This design was run with a modified .lib file in place of the original IHP SG13G2 PDK's. Gate delays, capacitances and power were changed (see the excerpt below), so these are not the results of the original IHP SG13G2. The PDK's .lef, .gds and wire RC files are unchanged.

File: src/rtl/adc_input_conditioner.sv
// ADC front end: buffers raw codes, centres them on an offset, scales by 2^scale_exp
// and emits IEEE-754 singles one at a time. Define ADC_COND_OVERFLOW_EN for a sticky drop flag.
module adc_input_conditioner #(
  parameter int ADC_WL     = 14,
  parameter int FIFO_DEPTH = 4,
  parameter int WL         = 32
) (
  input  logic              clk,
  input  logic              reset,
  input  logic [ADC_WL-1:0] adc_code,
  input  logic              adc_valid,
  input  logic [ADC_WL-1:0] offset,
  input  logic signed [7:0] scale_exp,
  input  logic              x_output_ready,
  output logic [WL-1:0]     x_centered_scaled,
  output logic              x_centered_scaled_in_ready,
  output logic              fifo_full,
  output logic              busy,
  output logic              overflow
);

  localparam int PW  = $clog2(FIFO_DEPTH);
  localparam int CW  = PW + 1;
  localparam int DW  = ADC_WL + 1;
  localparam int PIW = $clog2(DW);
  localparam int MW  = 23;

  typedef enum logic [2:0] {IDLE, CENTER, NORM, ISSUE, WAIT_NLC} state_e;

  state_e state_q, state_d;

  logic [ADC_WL-1:0] mem_q [FIFO_DEPTH];
  logic [PW-1:0]     wr_ptr_q, rd_ptr_q;
  logic [CW-1:0]     count_q;
  logic              push, pop;

  logic [ADC_WL-1:0]    sample_q;
  logic signed [DW-1:0] diff_q;
  logic [31:0]          word_q, word_d;
  logic [WL-1:0]        x_out_q;
  logic                 strobe_q;

  // A push is judged against the registered full flag, so a simultaneous pop never rescues it.
  assign fifo_full = (count_q == CW'(FIFO_DEPTH));
  assign push      = adc_valid && !fifo_full;
  assign busy      = (state_q != IDLE);

  // NOTE: storage carries no reset; validity is tracked by the pointers and count alone.
  always_ff @(posedge clk) begin
    if (push) mem_q[wr_ptr_q] <= adc_code;
  end

  // NOTE: clocked state uses non-blocking assignments so every register sees pre-edge values.
  always_ff @(posedge clk or negedge reset) begin
    if (!reset) begin
      wr_ptr_q <= '0;
      rd_ptr_q <= '0;
      count_q  <= '0;
    end else begin
      if (push) wr_ptr_q <= wr_ptr_q + PW'(1);
      if (pop)  rd_ptr_q <= rd_ptr_q + PW'(1);
      case ({push, pop})
        2'b10:   count_q <= count_q + CW'(1);
        2'b01:   count_q <= count_q - CW'(1);
        default: count_q <= count_q;
      endcase
    end
  end

  always_ff @(posedge clk or negedge reset) begin
    if (!reset) state_q <= IDLE;
    else        state_q <= state_d;
  end

  // NOTE: every output of this block is given a default first, so no path can infer a latch.
  always_comb begin
    state_d = state_q;
    pop     = 1'b0;
    case (state_q)
      IDLE: begin
        if (count_q != '0) begin
          pop     = 1'b1;
          state_d = CENTER;
        end
      end
      CENTER:   state_d = NORM;
      NORM:     state_d = ISSUE;
      ISSUE:    state_d = WAIT_NLC;
      WAIT_NLC: if (x_output_ready) state_d = IDLE;
      default:  state_d = IDLE;
    endcase
  end

  // Float packing: magnitude, leading-one position and biased, scaled exponent.
  logic              sign;
  logic [DW-1:0]     mag;
  logic [PIW-1:0]    msb_idx;
  logic [MW-1:0]     mant;
  logic signed [9:0] exp_s;

  always_comb begin
    sign    = diff_q[DW-1];
    mag     = sign ? DW'(-diff_q) : DW'(diff_q);
    msb_idx = '0;
    for (int i = 0; i < DW; i++) begin
      if (mag[i]) msb_idx = PIW'(i);
    end
    // Bits below the leading one slide up to the top of the 23-bit field; exact, no rounding.
    mant  = MW'({{MW{1'b0}}, mag} << (MW - int'(msb_idx)));
    exp_s = 10'sd127 + $signed({{(10-PIW){1'b0}}, msb_idx})
          + $signed({{2{scale_exp[7]}}, scale_exp});
    if (mag == '0)              word_d = 32'h0000_0000;
    else if (exp_s > 10'sd254)  word_d = {sign, 31'h7F7F_FFFF};
    else if (exp_s < 10'sd1)    word_d = {sign, 31'h0000_0000};
    else                        word_d = {sign, exp_s[7:0], mant};
  end

  always_ff @(posedge clk or negedge reset) begin
    if (!reset) begin
      sample_q <= '0;
      diff_q   <= '0;
      word_q   <= '0;
      x_out_q  <= '0;
      strobe_q <= 1'b0;
    end else begin
      strobe_q <= 1'b0;
      if (pop) sample_q <= mem_q[rd_ptr_q];
      if (state_q == CENTER) diff_q <= $signed({1'b0, sample_q}) - $signed({1'b0, offset});
      if (state_q == NORM)   word_q <= word_d;
      if (state_q == ISSUE) begin
        x_out_q  <= WL'(word_q);
        strobe_q <= 1'b1;
      end
    end
  end

  assign x_centered_scaled          = x_out_q;
  assign x_centered_scaled_in_ready = strobe_q;

`ifdef ADC_COND_OVERFLOW_EN
  logic overflow_q;

  always_ff @(posedge clk or negedge reset) begin
    if (!reset)                      overflow_q <= 1'b0;
    else if (adc_valid && fifo_full) overflow_q <= 1'b1;
  end

  assign overflow = overflow_q;
`else
  assign overflow = 1'b0;
`endif

endmodule

File: config.mk
export PLATFORM = ihp-sg13g2
export DESIGN_NAME = adc_input_conditioner
export DESIGN_NICKNAME = d
export VERILOG_FILES = /design/src/rtl/adc_input_conditioner.sv
export SDC_FILE = /design/constraint.sdc
export NUM_CORES = 1
export LEC_CHECK = 0
export ABC_AREA = 1
export BUFFER_PORTS_ARGS = -buffer_cell sg13g2_buf_4
export CORE_MARGIN = 24
export CORE_UTILIZATION = 59
export DETAILED_ROUTE_END_ITERATION = 16
export HOLD_SLACK_MARGIN = 0.15
export LIB_FILES = /design/modified/sg13g2_stdcell_typ_1p20V_25C.lib
export PLACE_DENSITY = 0.78
export SYNTH_ARGS = -nofsm -noshare
export SYNTH_HDL_FRONTEND = slang
export SYNTH_SLANG_ARGS = --single-unit
export TNS_END_PERCENT = 100
File: constraint.sdc
create_clock -name clk -period 3.6 [get_ports clk]
set_input_delay 0.54 -clock clk [delete_from_list [all_inputs] [get_ports clk]]
set_output_delay 0.54 -clock clk [all_outputs]
set_load 0.03 [all_outputs]
File: ihp-sg13g2_excerpts/config.mk
# Some lines of ihp-sg13g2/config.mk
# The design's config.mk overrides what is set with ?=.
export DONT_USE_CELLS += \
sg13g2_lgcp_1 \
sg13g2_sighold \
sg13g2_slgcp_1 \
sg13g2_dfrbp_2
export IO_PLACER_V ?= Metal2
export IO_PLACER_H ?= Metal3
export CORE_MARGIN ?= 17.5
export PLACE_DENSITY ?= 0.65
export MIN_ROUTING_LAYER    ?= Metal2
export MAX_ROUTING_LAYER    ?= Metal5
File: ihp-sg13g2_excerpts/tech.lef
# Some lines of ihp-sg13g2/lef/sg13g2_tech.lef
LAYER Metal2
  TYPE ROUTING ;
  DIRECTION VERTICAL ;
  PITCH 0.48 ;
  WIDTH 0.20 ;
END Metal2
LAYER Metal3
  TYPE ROUTING ;
  DIRECTION HORIZONTAL ;
  PITCH 0.42 ;
  WIDTH 0.20 ;
END Metal3
LAYER Metal4
  TYPE ROUTING ;
  DIRECTION VERTICAL ;
  PITCH 0.48 ;
  WIDTH 0.20 ;
END Metal4
LAYER Metal5
  TYPE ROUTING ;
  DIRECTION HORIZONTAL ;
  PITCH 0.42 ;
  WIDTH 0.20 ;
END Metal5
# Some lines of ihp-sg13g2/lef/sg13g2_stdcell.lef
SITE CoreSite
  CLASS CORE ;
  SIZE 0.48 BY 3.78 ;
END CoreSite
File: ihp-sg13g2_excerpts/setRC.tcl
# Some lines of ihp-sg13g2/setRC.tcl
# kohm/um and pF/um, for estimates until the routed wires are extracted.
set_layer_rc -layer Metal2 -resistance 2.53519E-03 -capacitance 1.69121E-04
set_layer_rc -layer Metal3 -resistance 1.54329E-03 -capacitance 1.82832E-04
set_layer_rc -layer Metal4 -resistance 6.31424E-04 -capacitance 1.66454E-04
set_layer_rc -layer Metal5 -resistance 6.84051E-04 -capacitance 8.57431E-05
set_wire_rc -signal -resistance 2.07259E-03 -capacitance 1.73072E-04
set_wire_rc -clock -resistance 2.48603E-03 -capacitance 1.44812E-04
File: ihp-sg13g2_excerpts/modified/cells.lib
/* modified .lib: these are not the original PDK's values */
/* An excerpt, not the whole library; the values are the modified ones that the flow read. It holds,
   for a selection of cell families, the type with the most total area after synthesis of run 1. It
   also covers part of the worst setup path after layout of run 1. Some of that path's arcs have
   their delay table, with only the index points near the path's slews and loads. The other tables
   are samples, cut to their first index points. Everything else is left out. */
/* /design/modified/sg13g2_stdcell_typ_1p20V_25C.lib (modified) */
library (sg13g2_stdcell_typ_1p20V_25C) {
  delay_model : table_lookup;
  capacitive_load_unit (1,pf);
  leakage_power_unit : "1pW";
  time_unit : "1ns";
  voltage_unit : "1V";
  input_threshold_pct_fall : 50;
  input_threshold_pct_rise : 50;
  nom_voltage : 1.2;
  output_threshold_pct_fall : 50;
  output_threshold_pct_rise : 50;
  slew_lower_threshold_pct_fall : 20;
  slew_lower_threshold_pct_rise : 20;
  slew_upper_threshold_pct_fall : 80;
  slew_upper_threshold_pct_rise : 80;
  power_lut_template (POWER_7x7ds1) {
    variable_1 : input_transition_time;
    variable_2 : total_output_net_capacitance;
  }
  lu_table_template (TIMING_DELAY_7x7ds1) {
    variable_1 : input_net_transition;
    variable_2 : total_output_net_capacitance;
  }
  power_lut_template (passive_POWER_7x1ds1) {
    variable_1 : input_transition_time;
  }
  cell (sg13g2_a21o_1) {
    area : 12.7008;
    cell_leakage_power : 208.951;
    pin (X) {
      direction : "output";
      function : "((A1*A2)+B1)";
      timing () {
        related_pin : "A1";
        timing_sense : positive_unate;
        timing_type : combinational;
        cell_rise (TIMING_DELAY_7x7ds1) {
          index_1 ("0.0186, 0.0966");
          index_2 ("0.001, 0.0234, 0.039");
          values ( \
            "0.113076, 0.212044, 0.273662", \
            "0.1633, 0.262443, 0.324031" \
          );
        }
      }
    }
    pin (A1) {
      direction : "input";
      capacitance : 0.00250017;
      rise_capacitance : 0.00249318;
      fall_capacitance : 0.00250717;
    }
    pin (A2) {
      direction : "input";
      capacitance : 0.00258275;
      rise_capacitance : 0.00262328;
      fall_capacitance : 0.00254222;
    }
    pin (B1) {
      direction : "input";
      capacitance : 0.0024211;
      rise_capacitance : 0.00248028;
      fall_capacitance : 0.00236193;
    }
  }
  cell (sg13g2_and2_1) {
    area : 9.072;
    cell_leakage_power : 233.937;
    pin (X) {
      direction : "output";
      function : "(A*B)";
      timing () {
        related_pin : "A";
        timing_sense : positive_unate;
        timing_type : combinational;
        cell_rise (TIMING_DELAY_7x7ds1) {
          index_1 ("0.0186, 0.0966");
          index_2 ("0.001, 0.0234, 0.039");
          values ( \
            "0.0815459, 0.166151, 0.219906", \
            "0.121139, 0.206941, 0.260603" \
          );
        }
      }
    }
    pin (A) {
      direction : "input";
      capacitance : 0.00264426;
      rise_capacitance : 0.00264614;
      fall_capacitance : 0.00264237;
    }
    pin (B) {
      direction : "input";
      capacitance : 0.00263756;
      rise_capacitance : 0.00269308;
      fall_capacitance : 0.00258205;
    }
  }
  cell (sg13g2_buf_1) {
    area : 7.2576;
    cell_leakage_power : 176.507;
    pin (X) {
      direction : "output";
      function : "A";
      timing () {
        related_pin : "A";
        timing_sense : positive_unate;
        timing_type : combinational;
        cell_fall (TIMING_DELAY_7x7ds1) {
          index_1 ("0.0186, 0.0966, 0.174, 0.3294");
          index_2 ("0.001, 0.0234");
          values ( \
            "0.062711, 0.12839", \
            "0.101723, 0.169142", \
            "0.125451, 0.194522", \
            "0.157943, 0.231561" \
          );
        }
      }
    }
    pin (A) {
      direction : "input";
      capacitance : 0.00244446;
      rise_capacitance : 0.00247615;
      fall_capacitance : 0.00241277;
    }
  }
  cell (sg13g2_dfrbpq_1) {
    area : 48.9888;
    cell_leakage_power : 786.195;
    pin (Q) {
      direction : "output";
      function : "IQ";
    }
    pin (CLK) {
      direction : "input";
      capacitance : 0.00204956;
      rise_capacitance : 0.00219732;
      fall_capacitance : 0.00187718;
      internal_power () {
        rise_power (passive_POWER_7x1ds1) {
          index_1 ("0.0186, 0.0966, 0.174");
          values ( \
            "0.0133666, 0.0128992, 0.0129311" \
          );
        }
      }
    }
    pin (D) {
      direction : "input";
      capacitance : 0.00105052;
      rise_capacitance : 0.00104305;
      fall_capacitance : 0.00105799;
    }
    pin (RESET_B) {
      direction : "input";
      capacitance : 0.00376413;
      rise_capacitance : 0.00377148;
      fall_capacitance : 0.003758;
    }
    ff (IQ,IQN) {
      clear : "RESET_B'";
      clocked_on : "CLK";
      next_state : "D";
    }
  }
  cell (sg13g2_dfrbpq_2) {
    area : 50.8032;
    pin (Q) {
      direction : "output";
      function : "IQ";
      timing () {
        related_pin : "CLK";
        timing_sense : non_unate;
        timing_type : rising_edge;
        cell_fall (TIMING_DELAY_7x7ds1) {
          index_1 ("0.0186, 0.0966, 0.174");
          index_2 ("0.001, 0.0468");
          values ( \
            "0.168464, 0.231461", \
            "0.206417, 0.269341", \
            "0.231985, 0.294904" \
          );
        }
      }
    }
    pin (CLK) {
      direction : "input";
      capacitance : 0.0020565;
      rise_capacitance : 0.00220451;
      fall_capacitance : 0.00188383;
    }
    pin (D) {
      direction : "input";
      capacitance : 0.00105323;
      rise_capacitance : 0.00104586;
      fall_capacitance : 0.0010606;
    }
    pin (RESET_B) {
      direction : "input";
      capacitance : 0.00379673;
      rise_capacitance : 0.0038044;
      fall_capacitance : 0.00379035;
    }
    ff (IQ,IQN) {
      clear : "RESET_B'";
      clocked_on : "CLK";
      next_state : "D";
    }
  }
  cell (sg13g2_inv_1) {
    area : 5.4432;
    cell_leakage_power : 124.116;
    pin (Y) {
      direction : "output";
      function : "!(A)";
    }
    pin (A) {
      direction : "input";
      capacitance : 0.00215059;
      rise_capacitance : 0.0021894;
      fall_capacitance : 0.00211178;
    }
  }
  cell (sg13g2_inv_2) {
    area : 7.2576;
    pin (Y) {
      direction : "output";
      function : "!(A)";
      timing () {
        related_pin : "A";
        timing_sense : negative_unate;
        timing_type : combinational;
        cell_rise (TIMING_DELAY_7x7ds1) {
          index_1 ("0.0186, 0.0966, 0.174, 0.3294");
          index_2 ("0.001, 0.0468");
          values ( \
            "0.0298626, 0.140785", \
            "0.056218, 0.211616", \
            "0.0690153, 0.267375", \
            "0.0842921, 0.354185" \
          );
        }
      }
    }
    pin (A) {
      direction : "input";
      capacitance : 0.00425616;
      rise_capacitance : 0.0043323;
      fall_capacitance : 0.00418001;
    }
  }
  cell (sg13g2_mux2_1) {
    area : 18.144;
    cell_leakage_power : 403.996;
    pin (X) {
      direction : "output";
      function : "(!S*A0)+(S*A1)";
      timing () {
        related_pin : "A0";
        timing_sense : positive_unate;
        timing_type : combinational;
        cell_rise (TIMING_DELAY_7x7ds1) {
          index_1 ("0.0186, 0.0966");
          index_2 ("0.001, 0.0234");
          values ( \
            "0.108867, 0.206182", \
            "0.157805, 0.255578" \
          );
        }
      }
    }
    pin (A0) {
      direction : "input";
      capacitance : 0.00208541;
      rise_capacitance : 0.00211726;
      fall_capacitance : 0.00205356;
    }
    pin (A1) {
      direction : "input";
      capacitance : 0.00216346;
      rise_capacitance : 0.00219518;
      fall_capacitance : 0.00213174;
    }
    pin (S) {
      direction : "input";
      capacitance : 0.00378773;
      rise_capacitance : 0.00382244;
      fall_capacitance : 0.00375302;
    }
  }
  cell (sg13g2_nand2_1) {
    area : 7.2576;
    cell_leakage_power : 203.926;
    pin (Y) {
      direction : "output";
      function : "!(A*B)";
      internal_power () {
        related_pin : "B";
        rise_power (POWER_7x7ds1) {
          index_1 ("0.0186, 0.0966");
          index_2 ("0.001, 0.0234, 0.039");
          values ( \
            "0.00237851, 0.00255841, 0.00252831", \
            "0.00219249, 0.00239242, 0.00239876" \
          );
        }
      }
    }
    pin (A) {
      direction : "input";
      capacitance : 0.00274163;
      rise_capacitance : 0.00278126;
      fall_capacitance : 0.00270201;
    }
    pin (B) {
      direction : "input";
      capacitance : 0.00282921;
      rise_capacitance : 0.00294123;
      fall_capacitance : 0.00271719;
    }
  }
  cell (sg13g2_nand2_2) {
    area : 10.8864;
    pin (Y) {
      direction : "output";
      function : "!(A*B)";
      timing () {
        related_pin : "A";
        timing_sense : negative_unate;
        timing_type : combinational;
        cell_rise (TIMING_DELAY_7x7ds1) {
          index_1 ("0.0186, 0.0966, 0.174, 0.3294");
          index_2 ("0.001, 0.0468");
          values ( \
            "0.0228982, 0.0970963", \
            "0.0436485, 0.144874", \
            "0.0536747, 0.182519", \
            "0.0656946, 0.241191" \
          );
        }
      }
    }
    pin (A) {
      direction : "input";
      capacitance : 0.00531204;
      rise_capacitance : 0.00540001;
      fall_capacitance : 0.00522408;
    }
    pin (B) {
      direction : "input";
      capacitance : 0.00542747;
      rise_capacitance : 0.00565469;
      fall_capacitance : 0.00520025;
    }
  }
  cell (sg13g2_nand3_1) {
    area : 9.072;
    pin (Y) {
      direction : "output";
      function : "!(A*B*C)";
      timing () {
        related_pin : "A";
        timing_sense : negative_unate;
        timing_type : combinational;
        cell_fall (TIMING_DELAY_7x7ds1) {
          index_1 ("0.0186, 0.0966, 0.174, 0.3294, 0.6408");
          index_2 ("0.001, 0.0234");
          values ( \
            "0.0492012, 0.201872", \
            "0.0777511, 0.243131", \
            "0.0959092, 0.282608", \
            "0.121124, 0.348552", \
            "0.15775, 0.449892" \
          );
        }
      }
    }
    pin (A) {
      direction : "input";
      capacitance : 0.00273578;
      rise_capacitance : 0.00276995;
      fall_capacitance : 0.00270161;
    }
    pin (B) {
      direction : "input";
      capacitance : 0.00285902;
      rise_capacitance : 0.00295916;
      fall_capacitance : 0.00275887;
    }
    pin (C) {
      direction : "input";
      capacitance : 0.00283021;
      rise_capacitance : 0.00294524;
      fall_capacitance : 0.00271519;
    }
  }
  cell (sg13g2_nand4_1) {
    area : 10.8864;
    pin (Y) {
      direction : "output";
      function : "!(A*B*C*D)";
      timing () {
        related_pin : "C";
        timing_sense : negative_unate;
        timing_type : combinational;
        cell_fall (TIMING_DELAY_7x7ds1) {
          index_1 ("0.0186, 0.0966");
          index_2 ("0.001, 0.0234, 0.039");
          values ( \
            "0.0886925, 0.287968, 0.425176", \
            "0.117421, 0.321554, 0.459229" \
          );
        }
      }
    }
    pin (A) {
      direction : "input";
      capacitance : 0.00272748;
      rise_capacitance : 0.00275735;
      fall_capacitance : 0.0026976;
    }
    pin (B) {
      direction : "input";
      capacitance : 0.00285982;
      rise_capacitance : 0.00295163;
      fall_capacitance : 0.00276801;
    }
    pin (C) {
      direction : "input";
      capacitance : 0.00287762;
      rise_capacitance : 0.0029815;
      fall_capacitance : 0.00277373;
    }
    pin (D) {
      direction : "input";
      capacitance : 0.00284937;
      rise_capacitance : 0.00296521;
      fall_capacitance : 0.00273355;
    }
  }
  cell (sg13g2_nor2_1) {
    area : 7.2576;
    cell_leakage_power : 193.212;
    pin (Y) {
      direction : "output";
      function : "!(A+B)";
      timing () {
        related_pin : "A";
        timing_sense : negative_unate;
        timing_type : combinational;
        cell_rise (TIMING_DELAY_7x7ds1) {
          index_1 ("0.0186, 0.0966");
          index_2 ("0.001, 0.0234, 0.039");
          values ( \
            "0.0784426, 0.323355, 0.491242", \
            "0.122692, 0.381555, 0.550006" \
          );
        }
      }
    }
    pin (A) {
      direction : "input";
      capacitance : 0.00337515;
      rise_capacitance : 0.00334352;
      fall_capacitance : 0.00340679;
    }
    pin (B) {
      direction : "input";
      capacitance : 0.00324016;
      rise_capacitance : 0.00332197;
      fall_capacitance : 0.00315833;
    }
  }
  cell (sg13g2_o21ai_1) {
    area : 9.072;
    cell_leakage_power : 170.964;
    pin (Y) {
      direction : "output";
      function : "!((A1+A2)*B1)";
      timing () {
        related_pin : "A1";
        timing_sense : negative_unate;
        timing_type : combinational;
        cell_rise (TIMING_DELAY_7x7ds1) {
          index_1 ("0.0186, 0.0966");
          index_2 ("0.001, 0.0234, 0.039");
          values ( \
            "0.114967, 0.384638, 0.569292", \
            "0.163999, 0.440375, 0.625516" \
          );
        }
      }
      internal_power () {
        related_pin : "B1";
        rise_power (POWER_7x7ds1) {
          index_1 ("0.0186, 0.0966");
          index_2 ("0.001, 0.0234, 0.039");
          values ( \
            "0.00210589, 0.0027445, 0.00273502", \
            "0.00191518, 0.002451, 0.00249946" \
          );
        }
      }
    }
    pin (A1) {
      direction : "input";
      capacitance : 0.00367499;
      rise_capacitance : 0.00377596;
      fall_capacitance : 0.00357402;
    }
    pin (A2) {
      direction : "input";
      capacitance : 0.00364125;
      rise_capacitance : 0.00384502;
      fall_capacitance : 0.00343749;
    }
    pin (B1) {
      direction : "input";
      capacitance : 0.0034985;
      rise_capacitance : 0.00359659;
      fall_capacitance : 0.00340041;
    }
  }
  cell (sg13g2_tiehi) {
    area : 7.2576;
    cell_leakage_power : 114.39;
    pin (L_HI) {
      direction : "output";
      function : "1";
    }
  }
  cell (sg13g2_xnor2_1) {
    area : 14.5152;
    cell_leakage_power : 383.691;
    pin (Y) {
      direction : "output";
      function : "!(A^B)";
      timing () {
        related_pin : "B";
        timing_sense : non_unate;
        timing_type : combinational;
        cell_rise (TIMING_DELAY_7x7ds1) {
          index_1 ("0.0186, 0.0966");
          index_2 ("0.001, 0.0234");
          values ( \
            "0.0655246, 0.250492", \
            "0.10486, 0.30055" \
          );
        }
      }
    }
    pin (A) {
      direction : "input";
      capacitance : 0.00500339;
      rise_capacitance : 0.00503293;
      fall_capacitance : 0.00497385;
    }
    pin (B) {
      direction : "input";
      capacitance : 0.0045286;
      rise_capacitance : 0.00454755;
      fall_capacitance : 0.00450964;
    }
  }
}
# results with the modified .lib
* Cells and area after synthesis of run 1, for the excerpt's cell types
Instances and area:
- dfrbpq_1 | number 142, total area 6956.4 µm²
- nand2_1 | number 287, total area 2082.9 µm²
- o21ai_1 | number 191, total area 1732.8 µm²
- inv_1 | number 113, total area 615.1 µm²
- nand3_1 | number 62, total area 562.5 µm²
- nand2_2 | number 40, total area 435.5 µm²
- buf_1 | number 47, total area 341.1 µm²
- xnor2_1 | number 23, total area 333.8 µm²
- mux2_1 | number 13, total area 235.9 µm²
- inv_2 | number 28, total area 203.2 µm²
- nand4_1 | number 16, total area 174.2 µm²
- nor2_1 | number 19, total area 137.9 µm²
- a21o_1 | number 5, total area 63.5 µm²
- and2_1 | number 5, total area 45.4 µm²
- tiehi | number 1, total area 7.3 µm²
- types not in the excerpt (12) | number 70, total area 874.5 µm²
- all cells | number 1062, total area 14801.9 µm²

* Slew, load and delay along the final worst setup path of run 1
Extracted parasitics: loads include the wires, and delays are computed at the effective capacitance, not at the whole load.
Launch: kind reg2reg, clock arrival at the launching flip-flop 0.4609 ns
Arc by arc:
- dfrbpq_2 | arc CLK to Q, edge in and out rise to fall, input wire delay 0.0000 ns, input transition 0.0272 ns, load capacitance 0.0208 pF, cell delay 0.1999 ns, arrival at the output 0.6608 ns
- inv_8 | arc A to Y, edge in and out fall to rise, input wire delay 0.0001 ns, input transition 0.0449 ns, load capacitance 0.0119 pF, cell delay 0.0426 ns, arrival at the output 0.7035 ns
- nand4_1 | arc C to Y, edge in and out rise to fall, input wire delay 0.0001 ns, input transition 0.0308 ns, load capacitance 0.0083 pF, cell delay 0.1583 ns, arrival at the output 0.8619 ns
- inv_2 | arc A to Y, edge in and out fall to rise, input wire delay 0.0001 ns, input transition 0.1384 ns, load capacitance 0.0041 pF, cell delay 0.0754 ns, arrival at the output 0.9374 ns
- nand4_1 | arc A to Y, edge in and out rise to fall, input wire delay 0.0000 ns, input transition 0.0606 ns, load capacitance 0.0112 pF, cell delay 0.1734 ns, arrival at the output 1.1108 ns
- inv_2 | arc A to Y, edge in and out fall to rise, input wire delay 0.0002 ns, input transition 0.1758 ns, load capacitance 0.0109 pF, cell delay 0.1120 ns, arrival at the output 1.2231 ns
- nand4_1 | arc A to Y, edge in and out rise to fall, input wire delay 0.0001 ns, input transition 0.0892 ns, load capacitance 0.0124 pF, cell delay 0.1957 ns, arrival at the output 1.4188 ns
- inv_2 | arc A to Y, edge in and out fall to rise, input wire delay 0.0002 ns, input transition 0.1923 ns, load capacitance 0.0067 pF, cell delay 0.0967 ns, arrival at the output 1.5158 ns
- nand3_1 | arc A to Y, edge in and out rise to fall, input wire delay 0.0001 ns, input transition 0.0799 ns, load capacitance 0.0033 pF, cell delay 0.0884 ns, arrival at the output 1.6042 ns
- nand2_1 | arc A to Y, edge in and out fall to rise, input wire delay 0.0000 ns, input transition 0.0687 ns, load capacitance 0.0059 pF, cell delay 0.0595 ns, arrival at the output 1.6638 ns
- xnor2_1 | arc B to Y, edge in and out rise to rise, input wire delay 0.0001 ns, input transition 0.0581 ns, load capacitance 0.0133 pF, cell delay 0.1899 ns, arrival at the output 1.8537 ns
- nand3_1 | arc A to Y, edge in and out rise to fall, input wire delay 0.0001 ns, input transition 0.2029 ns, load capacitance 0.0048 pF, cell delay 0.1333 ns, arrival at the output 1.9870 ns
- (+9 left out)
- nand2_2 | arc A to Y, edge in and out fall to rise, input wire delay 0.0001 ns, input transition 0.0664 ns, load capacitance 0.0119 pF, cell delay 0.0572 ns, arrival at the output 2.9736 ns
- nand4_1 | arc A to Y, edge in and out rise to fall, input wire delay 0.0001 ns, input transition 0.0464 ns, load capacitance 0.0132 pF, cell delay 0.1849 ns, arrival at the output 3.1586 ns
- nand2_2 | arc A to Y, edge in and out fall to rise, input wire delay 0.0001 ns, input transition 0.1954 ns, load capacitance 0.0066 pF, cell delay 0.0720 ns, arrival at the output 3.2308 ns
- nand2_2 | arc A to Y, edge in and out rise to fall, input wire delay 0.0000 ns, input transition 0.0595 ns, load capacitance 0.0058 pF, cell delay 0.0564 ns, arrival at the output 3.2872 ns
- nand2_2 | arc A to Y, edge in and out fall to rise, input wire delay 0.0000 ns, input transition 0.0408 ns, load capacitance 0.0093 pF, cell delay 0.0436 ns, arrival at the output 3.3309 ns
- nand4_1 | arc A to Y, edge in and out rise to fall, input wire delay 0.0001 ns, input transition 0.0522 ns, load capacitance 0.0033 pF, cell delay 0.0972 ns, arrival at the output 3.4282 ns
- nand2_1 | arc A to Y, edge in and out fall to rise, input wire delay 0.0000 ns, input transition 0.0886 ns, load capacitance 0.0057 pF, cell delay 0.0663 ns, arrival at the output 3.4946 ns
- nand2_2 | arc A to Y, edge in and out rise to fall, input wire delay 0.0000 ns, input transition 0.0510 ns, load capacitance 0.0304 pF, cell delay 0.1191 ns, arrival at the output 3.6137 ns
- buf_1 | arc A to X, edge in and out fall to fall, input wire delay 0.0006 ns, input transition 0.1223 ns, load capacitance 0.0186 pF, cell delay 0.1628 ns, arrival at the output 3.7772 ns
- nand2b_2 | arc B to Y, edge in and out fall to rise, input wire delay 0.0002 ns, input transition 0.0801 ns, load capacitance 0.0100 pF, cell delay 0.0577 ns, arrival at the output 3.8350 ns
- nand2_2 | arc A to Y, edge in and out rise to fall, input wire delay 0.0002 ns, input transition 0.0453 ns, load capacitance 0.0047 pF, cell delay 0.0489 ns, arrival at the output 3.8841 ns
- inv_2 | arc A to Y, edge in and out fall to rise, input wire delay 0.0000 ns, input transition 0.0349 ns, load capacitance 0.0016 pF, cell delay 0.0370 ns, arrival at the output 3.9211 ns
At the end point: data arrival time 3.9211 ns, data required time 3.9527 ns, path slack 0.0316 ns

# results with the modified .lib
==> summary.txt, run 1 <==
WS Path Type: flip-flop to flip-flop
Number of tap cells inserted: 0
CP arrival: 3.92 ns
Largest stage delay on the critical path: 0.21 ns
Violated checks: max-fanout violations
Final setup margin: 0.0316 ns
Post-route antenna net violation count: 0
Number of max-fanout violations in the final report: 1
Cell with the largest stage delay on the worst path: nand3_1
Area after DPL: 16400 um^2
I/O pin cnt: 76
Die Outline Area: 42600 um^2
Setup Viol. Count Final: 0
Clock tree from TritonCTS: built
Area overhead of the layout relative to synthesis: 23.0%
IO Port Bufs: 74
Max-slew violation total from the final report: 0
Clock Latency Late Sink: 0.47 ns
Post-route standard cell area excluding fillers: 18200 um^2
Yosys cell types: 27
Synthesized area per cell: 13.9 um^2
Share of cells above drive strength 1: 0.175
Pwr dens: 560 nW/um^2
Peak fanout along the critical path: 5
WL/cell: 20.6 um
Layout fillers: 1102
Global placer's final weighted congestion: 0.540
Register area share after synthesis: 0.470
Crit. Startpoint: diff_q[2]
Remaining design rule violation count: 0
Type of the tightest min-delay check: flip-flop to flip-flop
Data required time of the critical path: 3.95 ns
HPWL after detailed placement: 20000 um
Dpl cells: 1223
H-tree levels: 5
Worst IR Drop VDD: 12.9 mV
Total negative setup slack: 0 ns
Static leakage: 987 nW
Longest Clk Path Bufs: 3
Via density: 5.49
Final core utilization: 0.744
Antenna cell count: 0
Post-placement worst setup slack: -0.0647 ns
Hold-fix buffer count after cts: 0
CTS Sinks: 142
Cell count after synthesis: 1062
Horizontal die dimension: 206 um
Placeable Area: 24500 um^2
Most frequent cell on the critical path: nand2_2
Worst hold path startpoint: state_q[2]
Flip-flop and latch count after synthesis: 142
Period Utilization, post-route: 0.991
Slew at the pin closest to its max-slew limit: 0.363 ns
CTS clock-pin slew for the worst setup and hold paths: 0.03 ns
Number of detailed-routing iterations run before antenna repair: 4
Status: finished, violations left
Root Buffer: buf_8
Kind of capture point of the worst setup path: flip-flop
Number of hold-slack violations in the final timing report: 0
Number of global-route vias before repair: 6961
Layout Skew: 0.00813 ns
Achievable Freq: 0.280 GHz
Antenna violations before repair: 0
Minimum clock period after layout: 3.57 ns
Number of standard cells in the layout, taps in and fillers out: 1306
Site row count: 41
Net count reported at finish: 1334
Clock buffers created by TritonCTS: 49
Final Routed Wirelength: 26900 um
Setup repair after global routing missed its margin: yes
Starting DRT DRC Count: 459
Starting density of the core: 0.605
Global-route wire length before repair: 43200 um
Worst slew margin relative to its limit: 0.855
Total congestion overflow: 0
Die Y-Extent: 206 um
Final Hold Slack: 0.300 ns
Total Routing Usage GR: 0.0863
Largest net degree at the start of global routing: 17
Worst Setup Start Kind: flip-flop
Total number of vias: 7171
FF-to-FF Start: diff_q[2]
Yosys warning total: 1
Max-cap violation count: 0
Total power after layout: 10.2 mW
Post-synth design cell area: 14800 um^2
Reg2reg setup slack: 0.03 ns
per-layer routing:
layer / GRT usage / routed length [um] / vias to the layer above
Metal1: - / - / 3893
Metal2: 0.236 / 15600 / 3127
Metal3: 0.122 / 10600 / 149
Metal4: 0 / 741 / 2
Metal5: 0 / 12 / -
critical path, delay by kind of cell, from the launching register on:
family	cells	cell delay, ns
simple gates	23	2.27
buf+inv	7	0.67
flops	1	0.20
xor+xnor	1	0.19
compound gates	1	0.15
Yosys cell counts:
| cell type | instances | share of area |
|---|---|---|
| nand2_1 | 287 | 0.14 |
| and2_1 | 5 | 0.0031 |
| a21o_1 | 5 | 0.0043 |
| nand3_1 | 62 | 0.038 |
| inv_2 | 28 | 0.014 |
| o21ai_1 | 191 | 0.12 |
| buf_1 | 47 | 0.023 |
| a21oi_2 | 2 | 0.0020 |
| inv_1 | 113 | 0.042 |
| xor2_1 | 5 | 0.0049 |
| buf_4 | 6 | 0.0059 |
| tiehi | 1 | 0.00049 |
| mux2_1 | 13 | 0.016 |
| nand2b_2 | 13 | 0.013 |
| inv_4 | 5 | 0.0037 |
| nand3b_1 | 3 | 0.0026 |
| buf_8 | 3 | 0.0048 |
| buf_2 | 1 | 0.00061 |
| dfrbpq_1 | 142 | 0.47 |
| a21oi_1 | 3 | 0.0018 |
| tielo | 1 | 0.00049 |
| nand4_1 | 16 | 0.012 |
| nor2_1 | 19 | 0.0093 |
| nand2b_1 | 24 | 0.015 |
| xnor2_1 | 23 | 0.023 |
| inv_8 | 4 | 0.0049 |
| nand2_2 | 40 | 0.029 |
repair_timing:
item                                    CTS  global route
endpoints found under the setup margin   19            22
setup buffers                             4            16
pin swaps                                 1             9
resized for setup                         1            12
worst paths after layout:
path	endpoint	depth (start not counted)
worst max-delay path	word_q[13]	32
min in group asynchronous	sample_q[9]	2
max in group asynchronous	x_centered_scaled[12]	4
worst min-delay path	state_q[2]	2
worst min register to register	state_q[2]	2
worst max register to register	word_q[13]	32
sequential cells by signal, summed over array words and instances, names as in the netlist:
register and flops:
x_centered_scaled 23, sample_q 14, mem_q 56, word_q 23, state_q 3, count_q 3
rd_ptr_q 2, diff_q 15, wr_ptr_q 2, x_centered_scaled_in_ready 1
cells in the final DEF, fill, tap and decap left out:
cell,count
nand2_1,284
o21ai_1,191
dfrbpq_1,138
inv_1,126
buf_1,103
buf_4,77
nand3_1,62
tiehi,56
nand2_2,43
buf_8,34
inv_2,27
nand2b_1,24
xnor2_1,23
nor2_1,19
nand4_1,16
buf_16,16
nand2b_2,13
mux2_1,13
inv_4,7
and2_1,5
a21o_1,5
xor2_1,5
inv_8,4
dfrbpq_2,4
nand3b_1,3
a21oi_1,3
a21oi_2,2
buf_2,2
tielo,1
final cells by class:
class | count | area (um^2) | share of cell area
Tie cell | 57 | 414 | 0.0227
Timing Repair Buffer | 183 | 1910 | 0.105
Clock inverter | 14 | 76.2 | 0.00419
Sequential cell | 142 | 6960 | 0.382
Multi-Input combinational cell | 711 | 6390 | 0.351
Inverter | 150 | 954 | 0.0524
Clock buffer | 49 | 1500 | 0.0826
report_power, final:
| group | switching, mW | internal (mW) | total, mW |
|---|---|---|---|
| Combinational | 2.17 | 1.84 | 4.01 |
| Clock | 0.551 | 1.49 | 2.04 |
| Sequential | 0.261 | 3.88 | 4.14 |
| Total | 2.98 | 7.21 | 10.2 |
logic make-up after synthesis:
family / count (synthesis) / share of synthesized area
and+or+nand+nor: 469 / 0.262
other: 2 / 0.000981
xor gates and xnor gates: 28 / 0.0275
DFF: 142 / 0.470
buffers and inverters: 207 / 0.0982
muxes: 13 / 0.0159
AOI/OAI and AO/OA: 201 / 0.125
No activity file was read; power rests on OpenSTA's default activity.
==> inputs of run 2 (changes only) <==
--- a/config.mk
+++ b/config.mk
@@ -7,6 +7,7 @@
 export LEC_CHECK = 0
 export ABC_AREA = 1
 export BUFFER_PORTS_ARGS = -buffer_cell sg13g2_buf_4
+export CORE_ASPECT_RATIO = 1.1
 export CORE_MARGIN = 24
 export CORE_UTILIZATION = 59
 export DETAILED_ROUTE_END_ITERATION = 16
# results with the modified .lib
==> run 2 against run 1 <==
Against the previous run: the flow finishes with violations (max-fanout violations, negative setup slack); routed wire length shrank 5.7%; clock power is essentially flat; count of clock-buffer cells in the layout did not move; total power down 0.12%; sequential share of layout area down 0.30 points; flip-flop and latch count is the same; setup slack worse by 0.035 ns; critical endpoint is now word_q[9]; largest power group unchanged.
==> summary.txt, run 2 (synthesized netlist as in run 1, its figures left out) <==
Data required time of the critical path: 3.96 ns
CTS clock-pin slew for the worst setup and hold paths: 0.03 ns
Worst Setup Start Kind: flip-flop
WL/cell: 19.3 um
Number of max-fanout violations in the final report: 1
Worst slew margin relative to its limit: 0.780
Type of the tightest min-delay check: primary input to async pin
Static leakage: 959 nW
Register with the most flip-flops: mem_q
Max-slew violation total from the final report: 0
Reg2reg setup slack: -0.003 ns
Most common cell after layout, fill and taps aside: nand2_1
Achievable Freq: 0.278 GHz
Longest Clk Path Bufs: 3
Status: finished, violations left
Placeable Area: 24500 um^2
Total congestion overflow: 0
Antenna violations before repair: 0
Total Routing Usage GR: 0.0811
Max reg flops: 56
CP arrival: 3.97 ns
Site row count: 43
Dpl cells: 1226
H-tree levels: 5
Post-route Metal2 wirelength: 14900 um
Largest stage delay on the critical path: 0.21 ns
Number of tap cells inserted: 0
Clock Latency Late Sink: 0.48 ns
Number of detailed-routing iterations run before antenna repair: 4
Clock tree from TritonCTS: built
Worst IR Drop VDD: 16.4 mV
Total negative setup slack: -0.00348 ns
Peak fanout along the critical path: 8
Largest net degree at the start of global routing: 17
Area overhead of the layout relative to synthesis: 23.9%
CTS Sinks: 142
Total number of vias: 7005
Layout fillers: 1135
Remaining design rule violation count: 0
Pwr dens: 555 nW/um^2
Period Utilization, post-route: 1.00
Final setup margin: -0.00348 ns
Setup Viol. Count Final: 1
Root Buffer: buf_8
Layout Skew: 0.0270 ns
Number of standard cells in the layout, taps in and fillers out: 1315
Number of global-route vias before repair: 6783
Global-route wire length before repair: 40900 um
Post-route antenna net violation count: 0
WS Path Type: flip-flop to flip-flop
Max-cap violation count: 0
Highest-count cells in the layout ignoring fill and taps: nand2_1 (274), o21ai_1 (191), dfrbpq_1 (140), inv_1 (123), buf_1 (105)
Number of hold-slack violations in the final timing report: 0
Share of cells above drive strength 1: 0.188
Antenna cell count: 0
HPWL after detailed placement: 19200 um
Starting DRT DRC Count: 372
Slew at the pin closest to its max-slew limit: 0.552 ns
FF-to-FF Start: diff_q[0]
Starting density of the core: 0.604
Kind of capture point of the worst setup path: flip-flop
Highest metal layer used by the detailed router: Metal4
Cell with the largest stage delay on the worst path: dfrbpq_1
Via density: 5.33
Final Routed Wirelength: 25400 um
Detail Route Metal4 WL: 580 um
Clock buffers created by TritonCTS: 49
Setup crit end: word_q[9]
Minimum clock period after layout: 3.60 ns
Crit. Startpoint: diff_q[0]
Net count reported at finish: 1343
Most frequent cell on the critical path: nand2_2
Violated checks: max-fanout violations, negative setup slack
Setup repair after global routing missed its margin: yes
Global placer's final weighted congestion: 0.542
Worst reg2reg endpoint: word_q[9]
I/O pin cnt: 76
Amount of wire on Metal3 after detailed routing: 9900 um
IO Port Bufs: 74
Horizontal die dimension: 199 um
Length in cells of the worst reg-to-reg path: 30
Die Outline Area: 42600 um^2
Die Y-Extent: 214 um
-- run 2: worst min-delay path by stage --
stage,from,to,slack [ns],cells after the start
after floorplan,state_q[2],state_q[2],0.28,2
after global placement,word_q[24],word_q[24],0.29,2
after detailed placement,word_q[24],word_q[24],0.29,2
after CTS,reset,x_centered_scaled[24],0.28,1
after global routing,reset,x_centered_scaled[24],0.28,1
final,reset,x_centered_scaled[24],0.30,1
-- run 2: critical path: cells and delay by family, from the launching register on --
family | cells | cell delay [ns]
flops | 1 | 0.21
compound gates | 1 | 0.20
buf+inv | 9 | 0.90
simple gates | 19 | 2.05
xor+xnor | 1 | 0.14
-- run 2: area by class of cell --
class	count	area, um^2	area share
Clock buffer	49	1500	0.0820
Sequential cell	142	6960	0.379
Clock inverter	14	76.2	0.00415
Multi-Input combinational cell	711	6420	0.350
Tie cell	57	414	0.0226
Timing Repair Buffer	192	1990	0.109
Inverter	150	971	0.0529
-- run 2: report_power, final --
part	internal, mW	total [mW]	switching, mW
logic	1.87	4.02	2.15
registers	3.88	4.13	0.259
clock network	1.49	2.02	0.534
total	7.23	10.2	2.94
-- run 2: what timing repair did --
item	in CTS	in global routing
hold buffers	0	0
gates resized for setup	3	26
setup endpoints to repair	17	24
setup buffers	6	20
pin swaps	7	19
-- run 2: layer usage --
metal,global-route usage,up-vias
Metal3,0.113,107
Metal2,0.223,3005
Metal4,0.000629,0
Metal5,0,-
Metal1,-,3893
-- run 2: through the flow --
stage	area (um^2)	hold slack, ns	utilization	setup slack (ns)	power, mW
after floorplan	15200	0.276	-	0.353	7.10
after global placement	16500	0.291	0.672	0.0935	7.91
after detailed placement	16500	0.291	0.672	-0.00508	8.00
after CTS	18100	0.284	0.739	0.00937	10.1
after global routing	18300	0.280	0.749	-0.402	10.8
final	18300	0.299	0.749	-0.00348	10.2
==> inputs of run 3 (changes only) <==
--- a/config.mk
+++ b/config.mk
@@ -9,11 +9,11 @@
 export BUFFER_PORTS_ARGS = -buffer_cell sg13g2_buf_4
 export CORE_ASPECT_RATIO = 1.1
 export CORE_MARGIN = 24
-export CORE_UTILIZATION = 59
+export CORE_UTILIZATION = 60
 export DETAILED_ROUTE_END_ITERATION = 16
 export HOLD_SLACK_MARGIN = 0.15
 export LIB_FILES = /design/modified/sg13g2_stdcell_typ_1p20V_25C.lib
-export PLACE_DENSITY = 0.78
+export PLACE_DENSITY = 0.79
 export SYNTH_ARGS = -nofsm -noshare
 export SYNTH_HDL_FRONTEND = slang
 export SYNTH_SLANG_ARGS = --single-unit
==> constraint.sdc (replaced) <==
create_clock -name clk -period 4.3 [get_ports clk]
set_input_delay 0.645 -clock clk [delete_from_list [all_inputs] [get_ports clk]]
set_output_delay 0.645 -clock clk [all_outputs]
set_load 0.03 [all_outputs]
# results with the modified .lib
==> run 3 against run 2 <==
Against the previous run: the flow finishes with violations (max-fanout violations); clock skew is 0.014 ns lower; utilization rose by 0.95 points; register-to-register slack better by 0.43 ns; sequential share of layout area increased by 0.77 points; global-route usage is 0.23 points higher; fmax decreased by 6.9%; first-iteration DRC count up 3.8%; cell count fell by 2.8%; non-clock buffer count is 37 lower; cell area down 2.0%; via count increased by 0.43%; flip-flop and latch count unchanged.
==> summary.txt, run 3 (synthesized netlist as in run 1, its figures left out) <==
WL/cell: 20.1 um
Root Buffer: buf_8
Hold-fix buffer count after cts: 0
FF-to-FF Start: diff_q[0]
Share of cells above drive strength 1: 0.172
Setup Viol. Count Final: 0
Clock tree from TritonCTS: built
Area overhead of the layout relative to synthesis: 21.4%
Final Routed Wirelength: 25700 um
Post-route antenna net violation count: 0
Highest-count cells in the layout ignoring fill and taps: nand2_1 (287), o21ai_1 (191), dfrbpq_1 (142), inv_1 (127), buf_4 (79)
Starting density of the core: 0.625
Final setup margin: 0.430 ns
Placeable Area: 23700 um^2
Largest stage delay on the critical path: 0.25 ns
CP arrival: 4.22 ns
Layout Skew: 0.0129 ns
Remaining design rule violation count: 0
Number of detailed-routing iterations run before antenna repair: 4
Family with the most delay on the worst path: simple AND/OR/NAND/NOR gates
Clock buffers created by TritonCTS: 49
Kind of capture point of the worst setup path: flip-flop
Largest net degree at the start of global routing: 17
IO Port Bufs: 74
Slew at the pin closest to its max-slew limit: 0.418 ns
Most common cell after layout, fill and taps aside: nand2_1
Number of global-route vias before repair: 6958
Max-slew violation total from the final report: 0
Register with the most flip-flops: mem_q
Antenna violations before repair: 0
Max-cap violation count: 0
WS Path Type: flip-flop to flip-flop
Antenna cell count: 0
CTS Sinks: 142
Longest Clk Path Bufs: 3
Violated checks: max-fanout violations
Minimum clock period after layout: 3.87 ns
Crit. Startpoint: diff_q[0]
Post-placement worst setup slack: 0.269 ns
Period Utilization, post-route: 0.900
Number of hold-slack violations in the final timing report: 0
CTS clock-pin slew for the worst setup and hold paths: 0.03 ns
Horizontal die dimension: 198 um
Worst Path Buf+Inv: 8
HPWL after detailed placement: 19600 um
Total congestion overflow: 0
Die Y-Extent: 213 um
Peak fanout along the critical path: 8
I/O pin cnt: 76
Max reg flops: 56
Total number of vias: 7035
Final core utilization: 0.758
H-tree levels: 5
Net count reported at finish: 1306
Most frequent cell on the critical path: nand2_2
Cell with the largest stage delay on the worst path: dfrbpq_1
Starting DRT DRC Count: 386
Number of max-fanout violations in the final report: 1
Layout fillers: 1067
Via density: 5.50
Worst Setup Start Kind: flip-flop
Type of the tightest min-delay check: flip-flop to flip-flop
Status: finished, violations left
Die Outline Area: 42100 um^2
Number of tap cells inserted: 0
Clock Latency Late Sink: 0.47 ns
Achievable Freq: 0.258 GHz
Total Routing Usage GR: 0.0833
Worst slew margin relative to its limit: 0.833
Reg2reg setup slack: 0.43 ns
Global-route wire length before repair: 42000 um
Worst hold path startpoint: state_q[2]
Final Hold Slack: 0.297 ns
Site row count: 42
Global placer's final weighted congestion: 0.540
Data required time of the critical path: 4.65 ns
-- run 3: cell count changes in the layout (fill, tap and decap cells not counted), sizes merged --
cell / before / now
buf: 241 / 204
-- run 3: metal layers --
metal   global-route usage  vias up  routed length (um)
Metal2               0.231     3033               14900
Metal4            0.000211        0                1100
Metal3               0.115      169                9670
Metal1                   -     3833                   -
Metal5                   0        -                   0
-- run 3: path summary, 6_finish.rpt --
check                                             end  cells past startpoint
worst max-delay path                        word_q[9]                     34
worst min-delay path                       state_q[2]                      2
worst max register to register              word_q[9]                     34
worst min register to register             state_q[2]                      2
max in group asynchronous                  count_q[1]                      5
min in group asynchronous       x_centered_scaled[24]                      1
-- run 3: worst reg2reg max path, delay by kind of cell (launching register included) --
family | cells | stage delay, ns
AND/OR/NAND/NOR | 25 | 2.45
buffers and inverters | 8 | 0.92
flip-flops | 1 | 0.25
AO/OA/AOI/OAI | 1 | 0.14
-- run 3: cell type report --
type / count / area [um^2] / area share
tie cells: 57 / 414 / 0.0230
repair buffers: 155 / 1700 / 0.0945
flip-flops and latches: 142 / 6960 / 0.387
inverters: 150 / 945 / 0.0526
clock buffers: 49 / 1500 / 0.0837
clock inverters: 14 / 76.2 / 0.00424
multi-input cells: 711 / 6380 / 0.355
-- run 3: per-stage QoR --
stage | setup TNS [ns] | cell area [um^2] | cells
global placement | 0 | 16300 | 1206
finish | 0 | 18000 | 1278
floorplan | 0 | 15200 | 1117
CTS | 0 | 17900 | 1269
global route | -0.0615 | 18000 | 1278
detailed placement | 0 | 16300 | 1206
-- run 3: repair_timing --
action,CTS,global route
setup buffers,0,9
setup endpoints to repair,0,22
gates resized for setup,0,4
Power of run 3 is left out: the tool's default activity adds up to more than one toggle a clock period on the data nets, which glitch-free logic cannot reach.
